`src/rtl/vga_pkg.sv`:
```
// vga_pkg: types and defaults shared along the VGA overlay chain.
// Screen select enum used by game_screen_ctrl and the overlay drawer.
package vga_pkg;

  typedef enum logic [1:0] {
    SCREEN_START  = 2'd0,
    SCREEN_PLAY   = 2'd1,
    SCREEN_FINISH = 2'd2
  } screen_t;

  localparam logic [11:0] GOAL_X_MIN_DEF = 12'd500;
  localparam logic [11:0] GOAL_X_MAX_DEF = 12'd700;
  localparam logic [11:0] GOAL_Y_MIN_DEF = 12'd100;
  localparam logic [11:0] GOAL_Y_MAX_DEF = 12'd112;
  localparam logic [1:0]  FINISH_LVL_DEF = 2'b11;

  localparam int unsigned GOAL_FRAMES_DEF   = 4;
  localparam int unsigned START_FRAMES_DEF  = 3;
  localparam int unsigned FINISH_FRAMES_DEF = 600;

  // Open rectangle test: edges themselves are outside.
  function automatic logic in_region(
    input logic [11:0] x,
    input logic [11:0] y,
    input logic [11:0] x_min,
    input logic [11:0] x_max,
    input logic [11:0] y_min,
    input logic [11:0] y_max
  );
    return (x > x_min) && (x < x_max) &&
           (y > y_min) && (y < y_max);
  endfunction

endpackage

```
`src/rtl/frame_tick_gen.sv`:
```
// frame_tick_gen: one-cycle pulse per rising edge of vblnk.
// Ports: clk, rst (async active-low), vblnk in; frame_tick out.
module frame_tick_gen (
  input  logic clk,
  input  logic rst,
  input  logic vblnk,
  output logic frame_tick
);

  logic vblnk_d;
  logic primed;

  always_ff @(posedge clk or negedge rst) begin
    if (!rst) begin
      vblnk_d    <= 1'b0;
      primed     <= 1'b0;
      frame_tick <= 1'b0;
    end else begin
      vblnk_d    <= vblnk;
      primed     <= 1'b1;
      // The first sample after reset only seeds vblnk_d,
      // so a vblnk already high at release is not an edge.
      frame_tick <= primed & vblnk & ~vblnk_d;
    end
  end

endmodule

```
`src/rtl/game_screen_ctrl.sv`:
```
// game_screen_ctrl: frame-synchronous START/PLAY/FINISH sequencer.
// In: clk, rst(async low), vblnk, start_btn, level, x/y_value.
// Out: screen, game_en, game_rst, frame_tick.
module game_screen_ctrl
  import vga_pkg::*;
#(
  parameter logic [11:0] GOAL_X_MIN    = GOAL_X_MIN_DEF,
  parameter logic [11:0] GOAL_X_MAX    = GOAL_X_MAX_DEF,
  parameter logic [11:0] GOAL_Y_MIN    = GOAL_Y_MIN_DEF,
  parameter logic [11:0] GOAL_Y_MAX    = GOAL_Y_MAX_DEF,
  parameter logic [1:0]  FINISH_LEVEL  = FINISH_LVL_DEF,
  parameter int unsigned GOAL_FRAMES   = GOAL_FRAMES_DEF,
  parameter int unsigned START_FRAMES  = START_FRAMES_DEF,
  parameter int unsigned FINISH_FRAMES = FINISH_FRAMES_DEF
) (
  input  logic        clk,
  input  logic        rst,
  input  logic        vblnk,
  input  logic        start_btn,
  input  logic [1:0]  level,
  input  logic [11:0] x_value,
  input  logic [11:0] y_value,
  output screen_t     screen,
  output logic        game_en,
  output logic        game_rst,
  output logic        frame_tick
);

  localparam int SW = $clog2(START_FRAMES + 1);
  localparam int GW = $clog2(GOAL_FRAMES + 1);
  localparam int FW = $clog2(FINISH_FRAMES + 1);

  localparam logic [SW-1:0] START_MAX = SW'(START_FRAMES);
  localparam logic [GW-1:0] GOAL_MAX  = GW'(GOAL_FRAMES);
  localparam logic [FW-1:0] FIN_MAX   = FW'(FINISH_FRAMES);

  typedef enum logic [1:0] {
    S_START,
    S_PLAY,
    S_FINISH,
    S_RESTART
  } state_t;

  state_t        state;
  logic          armed;
  logic [SW-1:0] start_cnt;
  logic [GW-1:0] goal_cnt;
  logic [FW-1:0] fin_cnt;

  logic [SW-1:0] start_inc;
  logic [GW-1:0] goal_inc;
  logic [FW-1:0] fin_inc;
  logic          in_goal;

  frame_tick_gen u_tick (
    .clk        (clk),
    .rst        (rst),
    .vblnk      (vblnk),
    .frame_tick (frame_tick)
  );

  assign in_goal = (level == FINISH_LEVEL) &&
                   in_region(x_value, y_value,
                             GOAL_X_MIN, GOAL_X_MAX,
                             GOAL_Y_MIN, GOAL_Y_MAX);

  // Saturating increments; each counter stops at its limit.
  always_comb begin
    start_inc = start_cnt;
    goal_inc  = goal_cnt;
    fin_inc   = fin_cnt;
    if (start_cnt != START_MAX) start_inc = start_cnt + 1'b1;
    if (goal_cnt != GOAL_MAX)   goal_inc  = goal_cnt + 1'b1;
    if (fin_cnt != FIN_MAX)     fin_inc   = fin_cnt + 1'b1;
  end

  always_ff @(posedge clk or negedge rst) begin
    if (!rst) begin
      state     <= S_START;
      screen    <= SCREEN_START;
      game_en   <= 1'b0;
      game_rst  <= 1'b0;
      armed     <= 1'b0;
      start_cnt <= '0;
      goal_cnt  <= '0;
      fin_cnt   <= '0;
    end else begin
      game_rst <= 1'b0;
      unique case (state)
        S_START: begin
          if (frame_tick) begin
            if (!start_btn) begin
              // Button must be seen released before it counts.
              armed     <= 1'b1;
              start_cnt <= '0;
            end else if (armed) begin
              if (start_inc == START_MAX) begin
                state     <= S_PLAY;
                screen    <= SCREEN_PLAY;
                game_en   <= 1'b1;
                start_cnt <= '0;
                goal_cnt  <= '0;
                fin_cnt   <= '0;
              end else begin
                start_cnt <= start_inc;
              end
            end
          end
        end
        S_PLAY: begin
          if (frame_tick) begin
            if (!in_goal) begin
              goal_cnt <= '0;
            end else if (goal_inc == GOAL_MAX) begin
              state     <= S_FINISH;
              screen    <= SCREEN_FINISH;
              game_en   <= 1'b0;
              start_cnt <= '0;
              goal_cnt  <= '0;
              fin_cnt   <= '0;
            end else begin
              goal_cnt <= goal_inc;
            end
          end
        end
        S_FINISH: begin
          if (frame_tick) begin
            if (fin_inc == FIN_MAX) begin
              state     <= S_RESTART;
              screen    <= SCREEN_START;
              game_en   <= 1'b0;
              game_rst  <= 1'b1;
              start_cnt <= '0;
              goal_cnt  <= '0;
              fin_cnt   <= '0;
            end else begin
              fin_cnt <= fin_inc;
            end
          end
        end
        S_RESTART: begin
          // Single cycle, independent of frame_tick.
          state     <= S_START;
          screen    <= SCREEN_START;
          game_en   <= 1'b0;
          armed     <= 1'b0;
          start_cnt <= '0;
          goal_cnt  <= '0;
          fin_cnt   <= '0;
        end
        default: begin
          state  <= S_START;
          screen <= SCREEN_START;
        end
      endcase
    end
  end

endmodule
```
`config.mk`:
```
export PLATFORM = asap7
export DESIGN_NAME = game_screen_ctrl
export DESIGN_NICKNAME = d
export VERILOG_FILES = /design/src/rtl/vga_pkg.sv /design/src/rtl/frame_tick_gen.sv /design/src/rtl/game_screen_ctrl.sv
export SDC_FILE = /design/constraint.sdc
export NUM_CORES = 1
export LEC_CHECK = 0
export BUFFER_PORTS_ARGS = -buffer_cell BUFx2_ASAP7_75t_R
export CORE_MARGIN = 1
export CORE_UTILIZATION = 49
export CORNER = TC
export DETAILED_ROUTE_END_ITERATION = 10
export GPL_TIMING_DRIVEN = 0
export HOLD_SLACK_MARGIN = 6.0
export PLACE_DENSITY = 0.75
export RECOVER_POWER = 100
export SETUP_SLACK_MARGIN = 20.0
export SKIP_LAST_GASP = 1
export SLEW_MARGIN = 20
export SYNTH_ARGS = -nofsm -noshare
export SYNTH_HDL_FRONTEND = slang
export SYNTH_SLANG_ARGS = --single-unit
```
`constraint.sdc`:
```
# times in ps, capacitances in fF
create_clock -name clk -period 370 [get_ports clk]
set_clock_uncertainty 20 [all_clocks]
set_input_delay 18.5 -clock clk [delete_from_list [all_inputs] [get_ports clk]]
set_output_delay 18.5 -clock clk [all_outputs]
set_load 5 [all_outputs]
```
# ---- Word level (Yosys, flattened, before mapping)
# Cells that the tools add are included.
dict set report word_totals {
  regBits 25
  in_bits 30
}
dict set report classes {
  add_sub_neg 3
  order_cmp 4
  eq_ne 21
  mux 60
  bitwise 3
  reduce_logical 11
}
# cell count
set op_table {}
lappend op_table {{$mux 10} 10}
lappend op_table {{$pmux 10 s4} 1}
lappend op_table {{$mux 2} 19}
lappend op_table {{$mux 3} 10}
lappend op_table {{$pmux 2 s4} 3}
lappend op_table {{$ne 2x2->1 const B} 8}
lappend op_table {{$mux 1} 14}
lappend op_table {{$reduce_and 7->1} 2}
lappend op_table {{$gt 12x7->1 const B} 1}
lappend op_table {{$gt 12x9->1 const B} 1}
lappend op_table {{$lt 12x10->1 const B} 1}
lappend op_table {{$lt 12x7->1 const B} 1}
lappend op_table {{$pmux 3 s4} 1}
lappend op_table {{$add 10x1->10 const B} 1}
lappend op_table {{$eq 10x10->1 const B} 1}
lappend op_table {{$ne 10x10->1 const B} 1}
lappend op_table {{$reduce_and 9->1} 1}
lappend op_table {{$eq 2x2->1 const B} 4}
lappend op_table {{$reduce_and 8->1} 1}
lappend op_table {{$ne 2x1->1 const B} 3}
lappend op_table {{$ne 3x3->1 const B} 2}
lappend op_table {{$logic_and 1x1->1} 4}
lappend op_table {{$pmux 1 s4} 1}
lappend op_table {{$add 3x1->3 const B} 1}
lappend op_table {{other kinds (9)} 10}

# ---- Longest topological paths before layout
# Gate-level depths: netlist of run 1.
dict set report depth {
  ltp_word 8
  depth_mapped 8
  depth_no_buf 6
}

# ---- By module
# From an unflattened synthesis of run 1, not the netlist that was laid out.
dict set report unflattened {
  cells_unflattened 169
  area_unflattened_um2 22.745
}
# mod n_inst cells_per_inst area_per_inst_um2 seq_area_each_um2
set modules_own_cells {}
lappend modules_own_cells {game_screen_ctrl 1 162 21.360 7.961}
lappend modules_own_cells {frame_tick_gen 1 7 1.385 1.137}

# ---- Least setup slack after synthesis of run 1
# Ideal clock, no wire load.
dict set report synth_timing {
  kind {flip-flop to flip-flop}
  start {register fin_cnt[3]}
  end {register state[0]}
  setup_time_ps 18.9
  arrival_time_ps 278.8
  required_ps 331.1
  setup_slack_ps 52.4
  stages_incl_launch_ff 8
  n_path_buf 1
  period_less_slack_ps 317.6
  cell_sequence {DFFASRHQNx1 > OR5x1 > BUFx3 > NOR2x1 > AO21x2 > AO31x2 > AND3x2 > OA21x2}
}
dict set report synth_between {
  elab_chain_cells 5
}
# element line_no
set synth_rtl {}
lappend synth_rtl {{from (decl)} game_screen_ctrl.sv:48} ;# logic [FW-1:0] fin_cnt;
lappend synth_rtl {{from (signal assigned)} game_screen_ctrl.sv:137} ;# fin_cnt <= fin_inc;
lappend synth_rtl {{$add 10x1->10 or $ne 10x10->1 (tied branches)} game_screen_ctrl.sv:74} ;# if (fin_cnt != FIN_MAX) fin_inc = fin_cnt + 1'b1;
lappend synth_rtl {{$mux 10 (*)} game_screen_ctrl.sv:74}
lappend synth_rtl {{$eq 10x10->1 (*)} game_screen_ctrl.sv:128} ;# if (fin_inc == FIN_MAX) begin
lappend synth_rtl {{$ne 2x2->1 (no source line) (*)} --}
lappend synth_rtl {{$reduce_and 9->1 (no source line) (*)} --}
lappend synth_rtl {{to (signal assigned)} game_screen_ctrl.sv:79} ;# state <= S_START;
lappend synth_rtl {{to (signal assigned)} game_screen_ctrl.sv:129} ;# state <= S_RESTART;
lappend synth_rtl {{to (signal assigned)} game_screen_ctrl.sv:143} ;# state <= S_START;
lappend synth_rtl {{to (decl)} game_screen_ctrl.sv:44} ;# state_t state;
# Every way passes the cells marked *; elsewhere a longest branch is shown, timed or not.
# A chain may end at the register's enable or synchronous reset.

# ---- Worst setup path in the final report of run 1
dict set report layout_timing {
  start {register fin_cnt[1]}
  end {register state[0]}
}
# Same word-level chain as after synthesis.

==> qor.yml, run 1 <==
status:
  status: "completed"
clocking:
  clk_pin_slew_ps: 42
  cts_tree: "built"
  numClockSinks: 24
  clk_latency_ps: 50
  htreeDepth: 1
  cts_buffer_depth: 2
  cts_made_buffers: 3
  root_buffer: "BUFx2"
yosys:
  yosys_register_bits: 24
  ys.flop_type: "DFFASRHQNx1"
  synth_area_um2: 23.5
  yosysSeqAreaShare_pct: 38.7
  post_synth_num_cell_types: 35
  synth.avg_cell_area_um2: 0.134
  synth-adder-area-share_pct: 0
  synth-async-reset-ratio_pct: 100
  synth_xor_area_share_pct: 0.682
  synth_comb_area_leader: "compound AO/OA/AOI/OAI gates"
  synth-simple-area-share_pct: 25.7
  syn_inst: 176
  ys_warn_count: 1
  synth_compound_area_share_pct: 25.7
sta:
  fin_crit_sh_pct: 93.8
  tightest_slew_ps: 107
  rsz0062_at_grt: "false"
  relSlewSlack_pct: 66.5
  setup_viol: 0
  drv_slew: 0
  hold_viol: 0
  max_freq_mhz: 2880
  finalCriticalPeriod_ps: 347
  fin_tns_setup_ps: 0
placed_design:
  place_hpwl_um: 340
  gp_congestion: 0.544
  portBuffers: 34
job:
  cap_viol_max_count: 0
final_layout:
  nets: 285
  final_core_util_pct: 65.0
  syn_to_final_growth_pct: 27.9
  drive_above_1_share_pct: 36.2
  n_antenna_cell: 0
setup_path:
  cp-start-kind: "flip-flop"
  end_kind: "flip-flop"
  cp_common_cell: "BUFx2"
  max_stage_delay_ps: 62
  crit_path_max_fanout: 7
  arrival_ps: 362
  crit_type: "flip-flop to flip-flop"
  reg2regPathDepth: 8
  slowest_stage: "DFFASRHQNx1"
  reg2reg_slack_ps: 23
  critPathRequiredTime_ps: 385
  path_cells: "BUFx2 > OR5x1 > BUFx2 > NOR2x2 > AO21x2 > AO31x2 > AND3x2 > OA21x2"
  r2r-end: "state[0]"
  rr_startpoint: "fin_cnt[1]"
floorplanning:
  num_rows: 25
  core_region_area_um2: 46.3
  pin_count: 35
  die_area_um2: 79.7
  die_y_um: 8.93
  die_x_um: 8.93
  start_util_pct: 50.8
hold_path:
  hold_end: "u_tick.vblnk_d"
  hp-class: "primary input to flip-flop"
  hold_path.startpoint: "vblnk"
  holdPathStages: 5
drt:
  vias: 1907
  first_pass_iters: 2
  drc_errors: 0
  first_iter_violations: 15
  avgRoutedWirePerCell_um: 1.48
  wl_um: 449
  ant_nets: 0
  viasPerCell: 6.27
global_routing:
  track_usage_pct: 7.25
  grt_pass1_vias: 1843
  grt_overflow_total: 0
  grt_pass1_wl_um: 753
  grt_start_max_net_pins: 25
pwr:
  ir_worst_vdd_uv: 2960
  p_leak_nw: 20.7
  power_density_nw_per_um2: 12000
==> cells by family (layout without fill, tap and decap cells) <==
family          count (synthesis)  after routing
other cells                     1             25
xor+xnor                        1              1
compound gates                 48             48
simple gates                   62             62
flops                          24             24
buf+inv                        40             94
==> critical path: cells and delay by family (launching register included) <==
family,cells,cell delay (ps)
buf+inv,2,65
simple gates,3,102
compound gates,3,80
flops,1,62
==> layout make-up <==
cell class / instances / area (µm²)
Buffer: 9 / 0.700
Clock buffer: 4 / 0.394
Fill cell: 274 / 16.2
Inverter: 31 / 1.36
Multi-Input combinational cell: 111 / 12.3
Sequential cell: 24 / 9.10
Tap cell: 50 / 1.46
Tie cell: 25 / 1.09
Timing Repair Buffer: 50 / 3.70
==> repair_timing <==
item | 4_1_cts | 5_1_grt
setup endpoints to repair | 0 | 1
hold buffers | 12 | 0
endpoints found under the hold margin | 30 | 0
gates resized for setup | 0 | 1
setup buffers | 0 | 4
==> placed cells by master, fill, tap and decap left out, types with 4 or more instances in the layout <==
cell         synthesis  layout
AND2x2               8       8
AND3x1               5       5
AO21x1               7       7
AOI21x1              4       4
BUFx2                6      57
BUFx3                1       4
DFFASRHQNx1         24      24
INVx1               31      31
NAND2x1             10      10
OA211x2              4       4
OA21x2               6       6
OAI21x1              9       9
OAI22x1              5       5
OR3x1               10      10
OR4x1                9       9
OR5x1                4       4
TIEHIx1              1      25
==> through the flow <==
stage	setup slack, ps	std cells	instance area, µm²	hold slack (ps)	total power (W)
floorplan	52.4	200	24.6	-22.7	0.000283
global placement	33.8	284	28.5	5.34	0.000311
global route	14.1	304	30.1	7.55	0.000375
detailed placement	35.4	284	28.5	5.44	0.000313
finish	23.0	304	30.1	9.66	0.000362
CTS	26.6	300	29.8	8.82	0.000354
==> worst max-delay path by stage <==
stage               startpoint       end  slack [ps]  depth (start not counted)
floorplan           fin_cnt[3]  state[0]          52                          7
global placement    fin_cnt[3]  state[0]          34                          7
detailed placement  fin_cnt[3]  state[0]          35                          7
CTS                 fin_cnt[2]  state[0]          27                          7
global route        fin_cnt[1]  state[0]          14                          8
finish              fin_cnt[1]  state[0]          23                          8
==> flip-flops by register name (all words and copies together), names as in the netlist <==
signal	count
u_tick.primed	1
armed	1
state	2
fin_cnt	10
u_tick.vblnk_d	1
game_rst	1
screen	1
game_en	1
goal_cnt	3
u_tick.frame_tick	1
start_cnt	2
==> per-layer routing <==
layer  up-vias  track usage [%]  routed length, µm
M2        1027             15.2                154
M4          29             1.99                 35
M5           0             2.42                 24
M3         100             15.5                235
M1         751                -                  -
M7           -                0                  0
M6           0                0                  0
==> synthesized netlist by cell type (3+ instances only) <==
library cell  number  share of area (%)
AND2x2             8                3.0
AND3x1             5                1.9
AND4x1             3                1.3
AO21x1             7                2.6
AOI21x1            4                2.0
AOI22x1            3                1.9
BUFx2              6                1.9
DFFASRHQNx1       24                 39
INVx1             31                5.8
NAND2x1           10                3.7
NOR2x1             4                1.5
OA211x2            4                2.0
OA21x2             6                2.6
OAI21x1            9                4.5
OAI22x1            5                3.1
OR3x1             10                3.7
OR4x1              9                3.9
OR5x1              4                2.0
==> power by group <==
part | switching [W] | internal [W]
combinational | 0.000104 | 0.0000830
clock | 0.0000236 | 0.0000175
sequential | 0.0000275 | 0.000107
Power figures use the tool's default switching activity.
==> inputs of run 2 (changes only) <==
--- a/config.mk
+++ b/config.mk
@@ -5,14 +5,15 @@
 export SDC_FILE = /design/constraint.sdc
 export NUM_CORES = 1
 export LEC_CHECK = 0
+export ABC_AREA = 1
 export BUFFER_PORTS_ARGS = -buffer_cell BUFx2_ASAP7_75t_R
-export CORE_MARGIN = 1
+export CORE_MARGIN = 2
 export CORE_UTILIZATION = 49
 export CORNER = TC
 export DETAILED_ROUTE_END_ITERATION = 10
 export GPL_TIMING_DRIVEN = 0
 export HOLD_SLACK_MARGIN = 6.0
-export PLACE_DENSITY = 0.75
+export PLACE_DENSITY = 0.74
 export RECOVER_POWER = 100
 export SETUP_SLACK_MARGIN = 20.0
 export SKIP_LAST_GASP = 1
==> run 2 against run 1 <==
Compared with the run above:
- critical path depth is 1 higher
- combinational power fell by 53%
- global-route usage fell by 2.7 points
- register-to-register slack improved by 2 ps
- critical endpoint is now goal_cnt[1]
- design area increased by 17%
- count of clock-buffer cells in the layout unchanged
- sequential share of layout area down 4.3 points
- clock power fell by 2%
==> qor.yml, run 2 <==
status:
  status: "completed"
global_routing:
  grt_pass1_wl_um: 831
  track_usage_pct: 4.59
  grt_overflow_total: 0
  grt_pass1_vias: 1955
  grt_start_max_net_pins: 25
setup_path:
  crit_start: "fin_cnt[0]"
  cp-start-kind: "flip-flop"
  rr_startpoint: "fin_cnt[0]"
  crit_path_max_fanout: 6
  crit_type: "flip-flop to flip-flop"
  end_kind: "flip-flop"
  arrival_ps: 357
  reg2regPathDepth: 9
  reg2reg_slack_ps: 25
  crit_end: "goal_cnt[1]"
  critPathRequiredTime_ps: 382
  r2r-end: "goal_cnt[1]"
yosys:
  yosysSeqAreaShare_pct: 32.2
  synth_largest_area_cell: "DFFASRHQNx1"
  yosys_register_bits: 24
  synth.avg_cell_area_um2: 0.130
  synth_top_area_share_pct: 32.2
  post_synth_num_cell_types: 30
  synth_common_cells: "NAND2x1, INVx1, DFFASRHQNx1"
  synthTopCellsByArea: "DFFASRHQNx1, NAND2x1, OAI21x1"
  ys_warn_count: 1
  synth_area_um2: 28.3
  synth-async-reset-ratio_pct: 100
  syn_inst: 218
  ys.flop_type: "DFFASRHQNx1"
  post-synth-top-count-cell: "NAND2x1"
floorplanning:
  core_region_area_um2: 54.7
  pin_count: 35
  die_y_um: 11.6
  num_rows: 27
  die_area_um2: 134
  die_x_um: 11.6
  start_util_pct: 51.7
placed_design:
  portBuffers: 34
  post-place-ws_ps: 0.280
  placed_cell_area_um2: 33.4
  place_hpwl_um: 417
  gp_congestion: 0.551
clocking:
  numClockSinks: 24
  clk_latency_ps: 50
  htreeDepth: 1
  cts_made_buffers: 3
  root_buffer: "BUFx2"
  cts_tree: "built"
  clk_pin_slew_ps: 41
  cts_buffer_depth: 2
drt:
  avgRoutedWirePerCell_um: 1.41
  drc_errors: 0
  ant_nets: 0
  first_pass_iters: 3
  vias: 1985
  viasPerCell: 5.66
  wl_um: 495
  first_iter_violations: 53
sta:
  finalCriticalPeriod_ps: 345
  fin_tns_setup_ps: 0
  max_freq_mhz: 2900
  relSlewSlack_pct: 68.2
  drv_slew: 0
  rsz0062_at_grt: "false"
  fin_ws_ps: 25.2
  whs_ps: 7.88
  hold_viol: 0
  fin_crit_sh_pct: 93.2
  tightest_slew_ps: 102
  setup_viol: 0
pwr:
  power_density_nw_per_um2: 5550
  p_leak_nw: 27.4
  ir_worst_vdd_uv: 1530
final_layout:
  top_register: "fin_cnt"
  final_cell_area_um2: 35.1
  top_regs: "fin_cnt (10), goal_cnt (3)"
  syn_to_final_growth_pct: 24.1
  n_antenna_cell: 0
  final_cell_mix: "BUFx2, NAND2x1, INVx1"
  drive_above_1_share_pct: 30.6
  final_common_cell: "BUFx2"
  nets: 328
  largest_reg_flops: 10
hold_path:
  hold_path.startpoint: "start_btn"
  hp-class: "primary input to flip-flop"
job:
  cap_viol_max_count: 0
==> run 2: cell types whose count changed after synthesis, moves of 5 or more <==
cell / before / now
NAND3x1: 1 / 10
OR3x1: 10 / 2
OR4x1: 9 / 0
BUFx2: 6 / 1
OAI22x1: 5 / 0
OAI21x1: 9 / 22
NAND2x1: 10 / 35
NOR2x1: 4 / 22
XOR2x2: 0 / 7
==> run 2: metrics by stage <==
step,util [%],power (W),cells
2_1_floorplan,-,0.000140,242
3_3_place_gp,61.0,0.000152,330
3_5_place_dp,61.0,0.000153,330
4_1_cts,64.1,0.000196,349
5_1_grt,64.1,0.000203,351
6_report,64.1,0.000195,351
==> run 2: timing repair <==
action / in CTS / in global routing
endpoints found under the setup margin: 9 / 12
pin swaps: 2 / 2
endpoints found under the hold margin: 29 / 0
gates resized for setup: 0 / 1
hold buffers: 10 / 0
setup buffers: 5 / 2
cloned: 0 / 0
==> run 2: cell families (layout without fill, tap and decap cells) <==
group                     after synthesis  after routing  share of synthesized area (%)
xor gates and xnor gates               10             10                           5.83
and+or+nand+nor                       101            101                           37.6
DFF                                    24             24                           32.2
AOI/OAI and AO/OA                      39             39                           15.3
other                                   1             25                          0.155
buffers and inverters                  43             98                           8.92
==> run 2: critical path, stage by stage (launching register included) <==
cell	delay, ps
DFFASRHQNx1	73
BUFx12f	25
NOR3x2	15
NAND3x1	35
NOR3x2	26
XOR2x2	43
NAND2x1	12
OAI21x1	42
NAND3x1	19
NAND2x1	15
==> run 2: layout make-up <==
cell class	count	area [µm²]
Tap cell	54	1.57
Tie cell	25	1.09
Inverter	36	1.60
Multi-Input combinational cell	150	16.5
Clock buffer	4	0.394
Timing Repair Buffer	51	3.94
Buffer	7	0.919
Fill cell	323	19.6
Sequential cell	24	9.10
==> run 2: worst min-delay path by stage <==
| stage | to | cells past startpoint | slack, ps |
|---|---|---|---|
| after floorplan | armed | 0 | -23 |
| after global placement | u_tick.vblnk_d | 1 | 5 |
| after detailed placement | u_tick.vblnk_d | 1 | 6 |
| after CTS | start_cnt[1] | 5 | 7 |
| after global routing | start_cnt[1] | 5 | 8 |
| final | start_cnt[1] | 5 | 8 |
==> run 2: routing by layer <==
metal | vias to the layer above | GRT usage [%] | routed length [µm]
M1 | 815 | - | -
M2 | 1050 | 9.41 | 177
M3 | 92 | 8.90 | 236
M4 | 28 | 1.35 | 36
M5 | 0 | 2.86 | 45
M6 | 0 | 0 | 0
M7 | - | 0 | 0
==> run 2: power by group <==
group / total, W / internal [W] / leakage (nW) / switching [W]
registers: 0.0000657 / 0.0000611 / 3.92 / 0.00000460
logic: 0.0000886 / 0.0000382 / 23.0 / 0.0000504
clock network: 0.0000403 / 0.0000175 / 0.443 / 0.0000228
total: 0.000195 / 0.000117 / 27.4 / 0.0000778
